===== src/rtl/ram_arbiter_pkg.sv =====
// ram_arbiter_pkg
//   Shared definitions for the program/data RAM arbiter: FSM state
//   encodings and master (owner) identifiers.
package ram_arbiter_pkg;

  typedef enum logic {
    ARB_IDLE = 1'b0,
    ARB_ACC  = 1'b1
  } arb_state_e;

  localparam logic OWN_M0 = 1'b0;
  localparam logic OWN_M1 = 1'b1;

endpackage : ram_arbiter_pkg


===== src/rtl/ram_arbiter_arb_select.sv =====
// arb_select
//   Combinational winner pick between the two RAM masters.
//   Ports:
//     req0, req1  - request lines of master 0 / master 1
//     last_owner  - owner id of the most recently completed access
//     vld         - at least one request present
//     winner      - owner id of the selected master (meaningful when vld=1)
//   Configuration macro RAM_ARB_FIXED_PRIO_EN:
//     defined     - master 0 always wins a simultaneous request
//     not defined - round-robin, the master that did not go last wins
module arb_select
  import ram_arbiter_pkg::*;
(
  input  logic req0,
  input  logic req1,
  input  logic last_owner,
  output logic vld,
  output logic winner
);

  assign vld = req0 | req1;

`ifdef RAM_ARB_FIXED_PRIO_EN
  // With no request the winner is a don't-care; last_owner fills that slot.
  always_comb begin
    winner = last_owner;
    if (req0)      winner = OWN_M0;
    else if (req1) winner = OWN_M1;
  end
`else
  always_comb begin
    winner = last_owner;
    if (req0 && req1) winner = ~last_owner;
    else if (req0)    winner = OWN_M0;
    else if (req1)    winner = OWN_M1;
  end
`endif

endmodule : arb_select


===== src/rtl/ram_arbiter.sv =====
// ram_arbiter
//   Shares the single-port 2**AW x DW program/data RAM between the CPU
//   memory port (master 0) and the host loader/debug port (master 1).
//   One access in flight at a time: a request is captured in IDLE, the RAM
//   is driven for one cycle in ACC, and the ack/read data follow.
//   Ports:
//     clk, reset              - clock, asynchronous active-low reset
//     m{0,1}_req/we/addr/wdata - master request side
//     m{0,1}_gnt              - one-cycle pulse: request captured
//     m{0,1}_ack              - one-cycle pulse: access complete
//     m{0,1}_rdata            - read data, held until that master's next read
//     ram_load/ram_addr/ram_d - RAM control, driven only in ACC
//     ram_q                   - RAM read data (combinational from ram_addr)
//     busy                    - access in flight
//   Configuration macro RAM_ARB_FIXED_PRIO_EN selects fixed priority
//   (master 0 wins) instead of round-robin inside arb_select.
module ram_arbiter
  import ram_arbiter_pkg::*;
#(
  parameter int DW = 16,
  parameter int AW = 12
) (
  input  logic          clk,
  input  logic          reset,
  input  logic          m0_req,
  input  logic          m0_we,
  input  logic [AW-1:0] m0_addr,
  input  logic [DW-1:0] m0_wdata,
  output logic          m0_gnt,
  output logic          m0_ack,
  output logic [DW-1:0] m0_rdata,
  input  logic          m1_req,
  input  logic          m1_we,
  input  logic [AW-1:0] m1_addr,
  input  logic [DW-1:0] m1_wdata,
  output logic          m1_gnt,
  output logic          m1_ack,
  output logic [DW-1:0] m1_rdata,
  output logic          ram_load,
  output logic [AW-1:0] ram_addr,
  output logic [DW-1:0] ram_d,
  input  logic [DW-1:0] ram_q,
  output logic          busy
);

  arb_state_e    state_q, state_d;
  logic          last_owner_q;
  logic          sel_vld, sel_win;

  logic          we_p0;
  logic [AW-1:0] addr_p0;
  logic [DW-1:0] wdata_p0;
  logic          owner_p0;

  arb_select u_sel (
    .req0       (m0_req),
    .req1       (m1_req),
    .last_owner (last_owner_q),
    .vld        (sel_vld),
    .winner     (sel_win)
  );

  logic capture;
  assign capture = (state_q == ARB_IDLE) && sel_vld;

  always_ff @(posedge clk or negedge reset) begin
    if (!reset) state_q <= ARB_IDLE;
    else        state_q <= state_d;
  end

  // RAM pins are driven only while the access is in flight so that the RAM
  // sees a clean, single-cycle strobe and reset drops it immediately.
  always_comb begin
    state_d  = state_q;
    ram_load = 1'b0;
    ram_addr = '0;
    ram_d    = '0;
    busy     = 1'b0;
    case (state_q)
      ARB_IDLE: if (sel_vld) state_d = ARB_ACC;
      ARB_ACC: begin
        state_d  = ARB_IDLE;
        ram_load = we_p0;
        ram_addr = addr_p0;
        ram_d    = wdata_p0;
        busy     = 1'b1;
      end
      default: state_d = ARB_IDLE;
    endcase
  end

  // Stage p0: capture the winning request and pulse its grant.
  always_ff @(posedge clk or negedge reset) begin
    if (!reset) begin
      we_p0    <= 1'b0;
      addr_p0  <= '0;
      wdata_p0 <= '0;
      owner_p0 <= OWN_M0;
      m0_gnt   <= 1'b0;
      m1_gnt   <= 1'b0;
    end else begin
      m0_gnt <= 1'b0;
      m1_gnt <= 1'b0;
      if (capture) begin
        owner_p0 <= sel_win;
        if (sel_win == OWN_M0) begin
          we_p0    <= m0_we;
          addr_p0  <= m0_addr;
          wdata_p0 <= m0_wdata;
          m0_gnt   <= 1'b1;
        end else begin
          we_p0    <= m1_we;
          addr_p0  <= m1_addr;
          wdata_p0 <= m1_wdata;
          m1_gnt   <= 1'b1;
        end
      end
    end
  end

  // Stage p1: complete the access, return read data and pulse the ack.
  always_ff @(posedge clk or negedge reset) begin
    if (!reset) begin
      last_owner_q <= OWN_M1;
      m0_ack       <= 1'b0;
      m1_ack       <= 1'b0;
      m0_rdata     <= '0;
      m1_rdata     <= '0;
    end else begin
      m0_ack <= 1'b0;
      m1_ack <= 1'b0;
      if (state_q == ARB_ACC) begin
        last_owner_q <= owner_p0;
        if (owner_p0 == OWN_M0) begin
          m0_ack <= 1'b1;
          if (!we_p0) m0_rdata <= ram_q;
        end else begin
          m1_ack <= 1'b1;
          if (!we_p0) m1_rdata <= ram_q;
        end
      end
    end
  end

endmodule : ram_arbiter


===== config.mk =====
export PLATFORM = asap7
export DESIGN_NAME = ram_arbiter
export DESIGN_NICKNAME = d
export VERILOG_FILES = /design/src/rtl/ram_arbiter_pkg.sv /design/src/rtl/ram_arbiter_arb_select.sv /design/src/rtl/ram_arbiter.sv
export SDC_FILE = /design/constraint.sdc
export NUM_CORES = 1
export LEC_CHECK = 0
export BUFFER_PORTS_ARGS = -buffer_cell BUFx4_ASAP7_75t_R
export CORE_MARGIN = 1.5
export CORE_UTILIZATION = 30
export CORNER = TC
export CTS_CLUSTER_DIAMETER = 5
export CTS_CLUSTER_SIZE = 20
export DETAILED_ROUTE_END_ITERATION = 12
export GPL_TIMING_DRIVEN = 1
export SLEW_MARGIN = 30
export SYNTH_ARGS = -nofsm -noshare
export SYNTH_HDL_FRONTEND = slang
export SYNTH_SLANG_ARGS = --single-unit

===== constraint.sdc =====
# times in ps, capacitances in fF
create_clock -name clk -period 365 [get_ports clk]
set_clock_uncertainty 10 [all_clocks]
set_input_delay 0 -clock clk [delete_from_list [all_inputs] [get_ports clk]]
set_output_delay 0 -clock clk [all_outputs]
set_load 0.5 [all_outputs]

Word level (Yosys, flattened, before mapping)
Index checks and enable logic that the tools add are counted.
W data, S select, Z words.
- muxes and demuxes: 20
- bitwise gates (word level): 5
- reductions and logical operators: 4
- operator list (cell ; number):
    $mux W16 ; 2
    $mux W12 ; 2
    $mux W1 ; 15
    $reduce_and A3 Y1 ; 2
    $not A1 Y1 ; 4
    $logic_and A1 B1 Y1 ; 2
    $pmux W1 S2 ; 1
    $or A1 B1 Y1 ; 1
- input bits: 78
- logic and storage cells: 41
- output and inout bits: 66
- flip-flop bits (word level): 68

Longest topological paths before layout
Gate-level depths: netlist (run 1).
- depth in word-level cells: 5
- mapped depth: 5
- mapped depth without buffers: 3

Cells and area by module
From an unflattened synthesis (run 1), not the netlist that was laid out.
- cell total of the unflattened synthesis: 361
- area, all modules: 50.709 sq um
- by module, submodules not included (module ; area an instance (sq um) ; sequential area each (sq um) ; cells an instance ; times used):
    ram_arbiter ; 50.359 ; 25.777 ; 357 ; 1
    arb_select ; 0.350 ; 0.000 ; 4 ; 1

Least setup slack after synthesis (run 1)
No wires, ideal clock.
- path type: register to register
- from: reg owner_p0
- to: reg m0_rdata[14]
- stages on the path, launching flop included: 6
- required time: 331.5 ps
- setup time: 23.5 ps
- data arrival time: 185.0 ps
- slack: 146.5 ps
- clock period less this slack: 218.5 ps
- buffers on the path: 2
- cells stage by stage: DFFASRHQNx1 > BUFx4f > INVx1 > OR3x2 > BUFx3 > AOI21x1
- cells in the longest elaborated chain, start to end: 2
- ends and longest elaborated chain (item ; RTL line ; source):
    start, declared ; ram_arbiter.sv:53 ; logic owner_p0;
    start signal, assigned ; ram_arbiter.sv:105 ; owner_p0 <= sel_win;
    $not A1 Y1 (no line) ; n/a ;
    $reduce_and A3 Y1 (no line) ; n/a ;
    end signal, assigned ; ram_arbiter.sv:136 ; if (!we_p0) m0_rdata <= ram_q;
    end, declared ; ram_arbiter.sv:31 ; output logic [DW-1:0] m0_rdata,
Every way passes these cells.
A chain may end at the register's enable or synchronous reset.

Final worst setup path (run 1)
- from: reg state_q
- to: reg addr_p0[11]
- cells in the longest elaborated chain, start to end: 2
- ends and longest elaborated chain (item ; RTL line ; source):
    start, declared ; ram_arbiter.sv:46 ; arb_state_e state_q, state_d;
    start signal, assigned ; ram_arbiter.sv:68 ; else state_q <= state_d;
    $not A1 Y1 ; n/a ;
    $logic_and A1 B1 Y1 ; ram_arbiter.sv:64 ; assign capture = (state_q == ARB_IDLE) && sel_vld;
    end signal, assigned ; ram_arbiter.sv:108 ; addr_p0 <= m0_addr;
    end signal, assigned ; ram_arbiter.sv:113 ; addr_p0 <= m1_addr;
    end, declared ; ram_arbiter.sv:51 ; logic [AW-1:0] addr_p0;
Every way passes these cells.

==> results of run 1 <==
[kinds of logic after synthesis]
family | Yosys count
buffers and inverters | 93
other | 1
AND/OR/NAND/NOR | 65
flip-flops | 68
AO/OA/AOI/OAI | 66
[metrics by stage]
| stage | instances | hold WS (ps) | util | setup slack (ps) |
|---|---|---|---|---|
| 2_1_floorplan | 360 | -36.7 | - | 146 |
| 3_3_place_gp | 574 | 27.4 | 0.428 | 68.6 |
| 3_5_place_dp | 574 | 28.0 | 0.428 | 62.6 |
| 4_1_cts | 710 | -35.6 | 0.499 | 47.1 |
| 5_1_grt | 791 | 0.0843 | 0.539 | 34.6 |
| 6_report | 791 | 2.53 | 0.539 | 38.4 |
[layout make-up]
type,instances,area share
flip-flops and latches,68,0.320
well taps,90,0.0326
clock inverters,3,0.00289
tie cells,68,0.0369
clock buffers,13,0.0188
inverters,70,0.0389
multi-input cells,131,0.180
repair buffers,348,0.370
[final timing paths]
kind | from | endpoint | cells after the start
setup / recovery | state_q$_DFF_PN0_ | addr_p0[11]$_DFFE_PN0P_ | 4
hold / removal | ram_q[5] | m1_rdata[5]$_DFFE_PN0P_ | 5
setup reg to reg | state_q$_DFF_PN0_ | addr_p0[11]$_DFFE_PN0P_ | 4
hold reg to reg | m0_rdata[14]$_DFFE_PN0P_ | m0_rdata[14]$_DFFE_PN0P_ | 1
max in group asynchronous | reset | addr_p0[7]$_DFFE_PN0P_ | 7
min in group asynchronous | reset | last_owner_q$_DFFE_PN1P_ | 7
[power groups by stage]
stage	Sequential, mW	Clock (mW)	Combinational (mW)
floorplan	0.341	0	0.180
global placement	0.344	0	0.333
detailed placement	0.345	0	0.334
CTS	0.339	0.159	0.375
global route	0.343	0.165	0.412
finish	0.339	0.157	0.390
[state kept, by name, summed over array words and instances (netlist names), 12 cells and up]
signal / cells
m0_rdata: 16
m1_rdata: 16
addr_p0: 12
wdata_p0: 16
[cell usage after synthesis (all sizes together)]
master     number
NOR2           30
OA211           1
OR3             1
NAND2           1
AOI211          1
AND3           16
DFFASRHQN      68
AND2            1
INV            70
AO222          29
AO21           31
AOI21           3
TIEHI           1
OA21            1
AND4           16
BUF            23
[worst max-delay path, stage by stage (launching register included)]
cell and delay [ps]:
DFFASRHQNx1 76, BUFx6f 45, OA211x2 94, AO222x2 62, BUFx2 21
[layer usage]
layer / vias to the layer above / wire [microns] / global-route usage
M5: 0 / 89 / 0.0323
M2: 2420 / 480 / 0.140
M3: 357 / 635 / 0.120
M7: - / 0 / 0
M6: 0 / 0 / 0
M4: 79 / 208 / 0.0419
M1: 1730 / - / -
==> results.md, run 1 <==
- GPL Wtd Cong: 0.545
- Syn-to-layout area delta: 76.7%
- Largest family of logic cells by synthesized area: compound AO/OA/AOI/OAI gates
- Core area: about 150 sq um
- RSZ-0062 raised after global routing: no
- Hold Vio Cnt, Final: 0
- Worst relative slew slack: 0.611
- Wire per inst: 1.79 microns
- Clock network fraction of total power: 0.177
- Most frequent cells in the layout: 201 x BUFx2, 152 x BUFx4, 68 x INVx1, 68 x DFFASRHQNx1, 68 x TIEHIx1
- Critical Path RT: slightly above 400 ps
- Unique cell type count in the Yosys netlist: 22
- Vias post-DR: 4586
- Adder-Cell Fraction of Synth Area: 0
- Final wirelength: 1410 microns
- Commonest non-fill, non-tap cell in the layout: BUFx2
- Die height: 15.3 microns
- Nets: 774
- Setup TNS: 0 ps
- Die area: 235 sq um
- Fin crit period: 327 ps
- P_int: around 620 uW
- Worst-Skew Late Latency: between 60 and 70 ps
- Reg2Reg Setup Slack: 38 ps
- Final Instance Area: 80.6 sq um
- Flops & latches, synth: 68
- Global-route wire length before repair: 1980 microns
- Simple-gate area share of the yosys netlist: 0.131
- Leakage: 60.5 nW
- Status: complete, no violations
- Cts bufs inserted: 9
- Seq. cell area: 25.8 sq um
- Share of layout cells above drive strength 1: 0.571
- Avg Inst Size Synth: approximately 0.16 sq um
- Largest net degree at the start of global routing: ~70
- Multi-input gate area: 14.5 sq um
- Sw frac: 0.298
- Die Width: 15.3 microns
- Post-CTS Repair Setup Buffers: 0
- Hold bufs inserted after CTS: between 100 and 150
- Power Dens Cells: 11000 nW/um^2
- Yosys top cell by area: DFFASRHQNx1
- CP max FO: 34
- CP startpoint kind: flop
- Final setup fails: 0
- Yosys warning total: 1
- Xor and xnor area share after synthesis: 0
- Final routed DRC violation total: 0
- IO Port Bufs: about 140
- # diodes: 0
- Fmax: 3.06 GHz
- Placed cell area: 64.1 sq um
- Clock transition at path regs: 22 ps
- Number of global-route vias before repair: 3998
- CTS tree: done
- Longest Clk Path Bufs: 2
- Comb power frac: 0.440
- Initial Util: 0.305
- CP endpoint kind: flop
- Max-cap violations: 0
- Sequential share of power: 0.383
- Worst vdd rail ir drop: 2700 uV
- Post-DP HPWL: 898 microns
- Compound-Gate Fraction of Synth Area: 0.187
- Fraction of the cycle the final worst path needs: 0.895
- Critical Path AT: 375 ps
- Root Buffer: BUFx4
- FILL cells: 728
- Iter 0 DRT Violations: 72
- IO Pins: 144
- Mapped Cells: ~290
- Min-delay worst type: input port to flop
- Rows: 45
- CP Class: flop to flop
- Synth top area cells: DFFASRHQNx1 57%, AO222x2 11%, INVx1 6.5%
- H-tree Lvls: 3
- Vias per std cell: approximately 5.8
- Total gr overflow: 0
- Count of pins over their slew limit: 0
- Area share of the largest cell type after synthesis: 0.565
- Worst slew pin tran: 124 ps
- Post-synthesis cell area: 45.6 sq um
- P_sw: around 260 uW
- Routed Antenna Nets: 0
- Final Power: 885 uW
- Clk sinks: slightly below 70
- Pre-antenna DRT Iters: 4
- Sequential-to-total area share from yosys stat: 0.565
- Tot GR Track Use: 0.0674
(Power assumes the default switching activity.)
==> inputs of run 2 (changes only) <==
--- a/config.mk
+++ b/config.mk
@@ -6,13 +6,16 @@
 export NUM_CORES = 1
 export LEC_CHECK = 0
 export BUFFER_PORTS_ARGS = -buffer_cell BUFx4_ASAP7_75t_R
+export CELL_PAD_IN_SITES_DETAIL_PLACEMENT = 1
+export CELL_PAD_IN_SITES_GLOBAL_PLACEMENT = 1
 export CORE_MARGIN = 1.5
-export CORE_UTILIZATION = 30
+export CORE_UTILIZATION = 42
 export CORNER = TC
 export CTS_CLUSTER_DIAMETER = 5
 export CTS_CLUSTER_SIZE = 20
 export DETAILED_ROUTE_END_ITERATION = 12
 export GPL_TIMING_DRIVEN = 1
+export PLACE_DENSITY_LB_ADDON = 0.1
 export SLEW_MARGIN = 30
 export SYNTH_ARGS = -nofsm -noshare
 export SYNTH_HDL_FRONTEND = slang
==> constraint.sdc (replaced) <==
# times in ps, capacitances in fF
create_clock -name clk -period 392 [get_ports clk]
set_clock_uncertainty 10 [all_clocks]
set_input_delay 0 -clock clk [delete_from_list [all_inputs] [get_ports clk]]
set_output_delay 0 -clock clk [all_outputs]
set_load 0.5 [all_outputs]
==> run 2 against run 1 <==
Compared with the run above:
- the flow now stops in 5_1_grt
- synthesized cell count stayed put
- area after synthesis did not move
==> results.md, run 2 <==
- Status: aborted with a tool error
- Exit stage: 5_1_grt
- Err: [ERROR DPL-0033] detailed placement checks failed during check placement.
- Ys flop type: DFFASRHQNx1
- IO Pins: roughly 140
- H-tree Lvls: 3
- Simple-gate area share of the yosys netlist: 0.131
- Post-synthesis cell area: 45.6 sq um
- Unique cell type count in the Yosys netlist: 22
- Root Buffer: BUFx2
- Longest Clk Path Bufs: 2
- Compound-Gate Fraction of Synth Area: 0.187
- Synth top area cells: DFFASRHQNx1 57%, AO222x2 11%, INVx1 6.5%
- Adder-Cell Fraction of Synth Area: 0
- Yosys warning total: 1
- Area share of the largest cell type after synthesis: 0.565
- Cts bufs inserted: 9
- Share of synthesized flip-flops with an asynchronous set or reset: 1.00
- Largest family of logic cells by synthesized area: compound AO/OA/AOI/OAI gates
- Hold bufs inserted after CTS: 116
- Rows: 38
- Yosys top cell by area: DFFASRHQNx1
- Clk sinks: between 60 and 70
- GPL Wtd Cong: 0.518
- Mapped Cells: 293
- Die height: 13.4 microns
- Largest net degree at the start of global routing: 69
- Initial Util: 0.429
- Post-DP HPWL: 941 microns
- IO Port Bufs: approximately 140
- Flops & latches, synth: 68
- Die Width: 13.4 microns
- Sequential-to-total area share from yosys stat: 0.565
- Post-CTS Repair Setup Buffers: 0
- Xor and xnor area share after synthesis: 0
- Most frequent cells after synthesis: 68 x DFFASRHQNx1, 68 x INVx1, 31 x AO21x1
- Avg Inst Size Synth: 0.156 sq um
==> run 2: cell counts after synthesis <==
Identical to the previous run, type by type.
==> run 2: metrics by stage <==
| step | setup slack (ps) | area, sq um | utilization | instances |
|---|---|---|---|---|
| 2_1_floorplan | 173 | 48.6 | - | 360 |
| 3_3_place_gp | 99.3 | 63.7 | 0.599 | 562 |
| 3_5_place_dp | 90.4 | 63.7 | 0.599 | 562 |
| 4_1_cts | 81.8 | 74.0 | 0.695 | 694 |
==> run 2: cells by family after synthesis <==
family,after synthesis
compound gates,66
buf+inv,93
flops,68
other cells,1
simple gates,65
==> inputs of run 3 (changes only) <==
--- a/config.mk
+++ b/config.mk
@@ -6,16 +6,12 @@
 export NUM_CORES = 1
 export LEC_CHECK = 0
 export BUFFER_PORTS_ARGS = -buffer_cell BUFx4_ASAP7_75t_R
-export CELL_PAD_IN_SITES_DETAIL_PLACEMENT = 1
-export CELL_PAD_IN_SITES_GLOBAL_PLACEMENT = 1
 export CORE_MARGIN = 1.5
-export CORE_UTILIZATION = 42
+export CORE_UTILIZATION = 30
 export CORNER = TC
-export CTS_CLUSTER_DIAMETER = 5
-export CTS_CLUSTER_SIZE = 20
 export DETAILED_ROUTE_END_ITERATION = 12
 export GPL_TIMING_DRIVEN = 1
-export PLACE_DENSITY_LB_ADDON = 0.1
+export PLACE_DENSITY_LB_ADDON = 0.15
 export SLEW_MARGIN = 30
 export SYNTH_ARGS = -nofsm -noshare
 export SYNTH_HDL_FRONTEND = slang
==> run 3 against run 2 <==
Compared with the run above:
- the run now ends clean
==> results.md, run 3 (same netlist as run 1, synthesis figures left out) <==
- Clock transition at path regs: 21 ps
- P_int: 589 uW
- Worst R2R Path Depth: 5
- CP max FO: 31
- Fraction of the cycle the final worst path needs: 0.823
- Worst Path Buf+Inv: 3
- Count of pins over their slew limit: 0
- Min-delay worst type: input port to flop
- Die area: 235 sq um
- Setup ws final: 69.3 ps
- Setup TNS: 0 ps
- Share of layout cells above drive strength 1: 0.566
- Max-cap violations: 0
- Pre-CTS setup slack: roughly 85 ps
- Leakage: 59.7 nW
- Max stage delay on crit path: 112 ps
- Final routed DRC violation total: 0
- Worst vdd rail ir drop: 2100 uV
- Rows: 45
- Worst relative slew slack: 0.550
- Fmax: a little over 3 GHz
- Crit. Startpoint: state_q$_DFF_PN0_
- Biggest regs: m0_rdata x16, m1_rdata x16, wdata_p0 x16
- Longest Clk Path Bufs: 2
- Number of global-route vias before repair: 4068
- Final setup fails: 0
- IO Pins: 144
- Slowest library cell on the worst path: DFFASRHQNx1
- Critical Path RT: 427 ps
- Routed Antenna Nets: 0
- Tot GR Track Use: 0.0682
- IO Port Bufs: between 100 and 150
- Placed cell area: 64.1 sq um
- # diodes: 0
- CP startpoint kind: flop
- P_sw: 237 uW
- R2R Path End: addr_p0[3]$_DFFE_PN0P_
- Comb power frac: 0.432
- CTS tree: done
- Vias post-DR: 4406
- Pre-antenna DRT Iters: 4
- Wire per inst: 1.73 microns
- RSZ-0062 raised after global routing: no
- CP endpoint kind: flop
- GPL Wtd Cong: 0.553
- Nets: 767
- Hold path start: ram_q[2]
- Power Dens Cells: 10300 nW/um^2
- Sw frac: 0.287
- Syn-to-layout area delta: 75.6%
- Total gr overflow: 0
- Root Buffer: BUFx4
- Worst-Skew Late Latency: 62 ps
- Critical R2R Launch: state_q$_DFF_PN0_
- FILL cells: 799
- Post-CTS Repair Setup Buffers: 0
- Final Util: 0.535
- Final Power: just over 800 uW
- Critical Path Stages: 5
- Iter 0 DRT Violations: 100
- Most frequent cells in the layout: 195 x BUFx2, 152 x BUFx4, 68 x INVx1, 68 x DFFASRHQNx1, 68 x TIEHIx1
- Final Instance Area: 80.1 sq um
- Status: complete, no violations
- Critical Path AT: 358 ps
- Die height: 15.3 microns
- CP Class: flop to flop
- Hold Vio Cnt, Final: 0
- Post-DP HPWL: roughly 900 microns
- CP Cell Sequence: INVx4 -> AOI211x1 -> BUFx3 -> AO222x2 -> BUFx2
- Largest net degree at the start of global routing: 68
- Vias per std cell: about 5.6
- Core area: 150 sq um
- Initial Util: 0.305
- Clk sinks: between 60 and 70
- Worst slew pin tran: ~140 ps
- Global-route wire length before repair: 2020 microns
- Die Width: 15.3 microns
- H-tree Lvls: 3
- Crit path to: addr_p0[3]$_DFFE_PN0P_
- Commonest non-fill, non-tap cell in the layout: BUFx2
- Cts bufs inserted: 9
- Delay-heaviest family, CP: buffers and inverters
- Clock network fraction of total power: 0.185
- Sequential share of power: 0.383
- Reg2Reg Setup Slack: 69 ps
- Fin crit period: roughly 320 ps
- Final wirelength: roughly 1400 microns
-- run 3: cell type report --
| cell class | instances | area (sq um) | share of cell area |
|---|---|---|---|
| clock buffers | 16 | 1.87 | 0.0233 |
| inverters | 70 | 3.13 | 0.0391 |
| multi-input cells | 131 | 14.5 | 0.181 |
| flip-flops and latches | 68 | 25.8 | 0.322 |
| well taps | 90 | 2.62 | 0.0328 |
| tie cells | 68 | 2.97 | 0.0371 |
| repair buffers | 341 | 29.2 | 0.365 |
-- run 3: routing by layer --
layer,track usage,wire length [microns],vias up
M1,-,-,1716
M2,0.141,495,2322
M3,0.124,626,286
M4,0.0411,159,82
M5,0.0316,74,0
M6,0,0,0
M7,0,0,-
-- run 3: how the worst min path moves through the flow --
stage	slack, ps	endpoint	cells after the start
floorplan	-37	last_owner_q$_DFFE_PN1P_	0
CTS	-35	m1_rdata[10]$_DFFE_PN0P_	3
global route	-0.02	m1_rdata[4]$_DFFE_PN0P_	5
finish	3	m1_rdata[2]$_DFFE_PN0P_	5
detailed placement	28	addr_p0[5]$_DFFE_PN0P_	2
global placement	27	addr_p0[5]$_DFFE_PN0P_	2
-- run 3: what timing repair did --
action	CTS	global route
endpoints found under the hold margin	131	45
hold buffers	120	73
endpoints found under the setup margin	0	0
-- run 3: through the flow --
stage / cells / hold WS (ps)
floorplan: 360 / -36.7
global placement: 575 / 27.4
detailed placement: 575 / 27.6
CTS: 711 / -34.6
global route: 784 / -0.0234
finish: 784 / 2.56
-- run 3: power by group through the flow --
stage,clock (mW),combinational [mW],sequential [mW]
2_1_floorplan,0,0.168,0.317
3_3_place_gp,0,0.311,0.321
3_5_place_dp,0,0.311,0.322
4_1_cts,0.156,0.349,0.317
5_1_grt,0.163,0.380,0.320
6_report,0.153,0.357,0.316
-- run 3: worst min-delay path, stage by stage --
cell	delay (ps)
BUFx2	15
BUFx4	24
BUFx2	19
AND3x1	15
AO21x1	17
==> inputs of run 4 (changes only) <==
--- a/config.mk
+++ b/config.mk
@@ -5,6 +5,7 @@
 export SDC_FILE = /design/constraint.sdc
 export NUM_CORES = 1
 export LEC_CHECK = 0
+export ABC_AREA = 1
 export BUFFER_PORTS_ARGS = -buffer_cell BUFx4_ASAP7_75t_R
 export CORE_MARGIN = 1.5
 export CORE_UTILIZATION = 30
==> constraint.sdc (replaced) <==
# times in ps, capacitances in fF
create_clock -name clk -period 330 [get_ports clk]
set_clock_uncertainty 10 [all_clocks]
set_input_delay 0 -clock clk [delete_from_list [all_inputs] [get_ports clk]]
set_output_delay 0 -clock clk [all_outputs]
set_load 0.5 [all_outputs]
==> run 4 against run 3 <==
Compared with the run above:
- critical path depth fell by 2
- hold slack improved by 1.0 ps
- clock-buffer cell count fell by 2
- worst setup slack got worse by 56 ps
- sequential share of layout area fell by 3.8 points
- clock power rose by 25%
- final area rose by 13%
- via count rose by 8.6%
- largest power group unchanged
- combinational power rose by 35%
==> results.md, run 4 <==
- Cell total after placement: 641
- Share of layout cells above drive strength 1: 0.516
- CP startpoint kind: flop
- Most numerous cell in the Yosys netlist: NAND2x1
- GPL Wtd Cong: 0.547
- Max stage delay on crit path: 85 ps
- CP Cell Sequence: BUFx6f -> NOR2x1 -> BUFx4
- Post-DP HPWL: 928 microns
- Status: complete, no violations
- Slowest library cell on the worst path: DFFASRHQNx1
- Critical Path AT: 306 ps
- Max-cap violations: 0
- Worst-Skew Late Latency: 63 ps
- Biggest regs: m0_rdata x16, m1_rdata x16, wdata_p0 x16
- CP Class: flop to primary output
- Synth top area cells: DFFASRHQNx1 50%, AOI21x1 13%, NAND2x1 13%
- Count of pins over their slew limit: 0
- Hold Vio Cnt, Final: 0
- Total gr overflow: 0
- Final wirelength: between 1000 and 1500 microns
- CP max FO: 57
- Critical Path RT: 320 ps
- Wire per inst: 1.54 microns
- Power Dens Cells: 11900 nW/um^2
- Initial Util: 0.310
- Vias post-DR: 4787
- Avg Inst Size Synth: 0.145 sq um
- Fraction of the cycle the final worst path needs: 0.958
- Final non-filler cell total: 908
- IO Port Bufs: 143
- Clk sinks: 68
- Die area: 258 sq um
- Yosys warning total: 1
- Setup TNS: 0 ps
- Most frequent cells in the layout: 248 x BUFx2, 152 x BUFx4, 75 x NAND2x1
- Routed Antenna Nets: 0
- PostCTS Resize Cnt: 0
- Global-route wire length before repair: between 2000 and 2500 microns
- Number of global-route vias before repair: 4365
- Worst vdd rail ir drop: 2840 uV
- Final setup fails: 0
- Largest net degree at the start of global routing: 58
- Share of synthesized flip-flops with an asynchronous set or reset: 1.00
- Worst relative slew slack: 0.451
- Unique cell type count in the Yosys netlist: 16
- Ys flop type: DFFASRHQNx1
- Die Width: between 15 and 20 microns
- FILL cells: just under 900
- Clock transition at path regs: about 24 ps
- Root Buffer: BUFx4
- Vias per std cell: 5.27
- CTS tree: done
- Cts bufs inserted: 9
- Syn-to-layout area delta: 77.2%
- Mapped Cells: 353
- Iter 0 DRT Violations: 61
- CP endpoint kind: primary output
- Min-delay worst type: input port to flop
- Tot GR Track Use: 0.0647
- Post-synthesis cell area: 51.2 sq um
- Fin crit period: around 320 ps
- Core area: 165 sq um
- Nets: 887
- RSZ-0062 raised after global routing: no
- Sequential-to-total area share from yosys stat: 0.503
- H-tree Lvls: 3
- # diodes: 0
- IO Pins: about 140
- Pre-antenna DRT Iters: 2
- Final routed DRC violation total: 0
- Commonest non-fill, non-tap cell in the layout: BUFx2
- Yosys top cell by area: DFFASRHQNx1
- Longest Clk Path Bufs: 2
- Flops & latches, synth: 68
- Rows: 47
- Leakage: 68.8 nW
- Fmax: 3.16 GHz
- Worst slew pin tran: 176 ps
- Area share of the largest cell type after synthesis: 0.503
- Most frequent cells after synthesis: 75 x NAND2x1, 68 x DFFASRHQNx1, 58 x AOI21x1
- Die height: around 16 microns
run 4: cell count changes after synthesis, moves of 16 or more:
cell,before,now
AND4x1,16,0
AO222x2,29,0
AOI21x1,3,58
INVx1,68,41
NAND2x1,1,75
NOR2x1,29,46
OAI21x1,0,16
run 4: routing by layer:
metal | vias to the layer above | wire (microns) | global-route usage
M4 | 68 | 171 | 0.0390
M6 | 0 | 0 | 0
M2 | 2539 | 509 | 0.132
M1 | 1938 | - | -
M5 | 0 | 70 | 0.0293
M7 | - | 0 | 0
M3 | 242 | 647 | 0.119
run 4: final timing paths:
| kind | start | endpoint | slack [ps] | cells after the start |
|---|---|---|---|---|
| setup / recovery | state_q$_DFF_PN0_ | ram_addr[9] | 14 | 3 |
| hold / removal | m1_wdata[9] | wdata_p0[9]$_DFFE_PN0P_ | 4 | 6 |
| setup reg to reg | state_q$_DFF_PN0_ | addr_p0[7]$_DFFE_PN0P_ | 34 | 6 |
| hold reg to reg | m0_rdata[15]$_DFFE_PN0P_ | m0_rdata[15]$_DFFE_PN0P_ | 46 | 1 |
| max in group asynchronous | reset | last_owner_q$_DFFE_PN1P_ | 208 | 5 |
| min in group asynchronous | reset | m0_rdata[7]$_DFFE_PN0P_ | 14 | 6 |
run 4: worst max-delay path: cells and delay by family, from the launching register on:
kind	cells	cell delay, ps
buffers and inverters	2	86
flip-flops	1	85
AND/OR/NAND/NOR	1	33
run 4: kinds of logic (layout without fill, tap and decap cells):
group	Yosys count	after routing	share of synthesized area
flip-flops	68	68	0.503
buffers and inverters	65	459	0.0737
other	1	68	0.000854
AND/OR/NAND/NOR	124	124	0.214
AO/OA/AOI/OAI	95	95	0.208
run 4: timing repair:
| item | 4_1_cts | 5_1_grt |
|---|---|---|
| setup buffers | 0 | 2 |
| hold buffers | 133 | 116 |
| hold endpoints to repair | 116 | 61 |
| endpoints found under the setup margin | 0 | 11 |
run 4: final cells by class:
class,instances,area [sq um],share of cell area
Inverter,42,1.88,0.0207
Tap cell,94,2.74,0.0302
Sequential cell,68,25.8,0.284
Clock buffer,14,1.82,0.0201
Timing Repair Buffer,401,33.8,0.372
Multi-Input combinational cell,219,21.6,0.238
Clock inverter,2,0.160,0.00177
Tie cell,68,2.97,0.0328
run 4: where the power goes:
group          leakage (nW)  internal [mW]  switching [mW]
registers              11.6          0.339          0.0705
logic                  54.7          0.297           0.185
clock network          2.52          0.104          0.0877
total                  68.8          0.741           0.344
run 4: stage by stage:
stage | setup slack [ps] | instance area [sq um] | power [mW] | hold WS (ps) | util
floorplan | 96.7 | 54.1 | 0.609 | -36.7 | -
global placement | 74.4 | 70.4 | 0.792 | 20.3 | 0.426
detailed placement | 72.1 | 70.4 | 0.795 | 20.8 | 0.426
CTS | 12.6 | 82.1 | 1.05 | -47.9 | 0.497
global route | 4.00 | 90.7 | 1.13 | 0.315 | 0.549
finish | 13.8 | 90.7 | 1.08 | 3.58 | 0.549
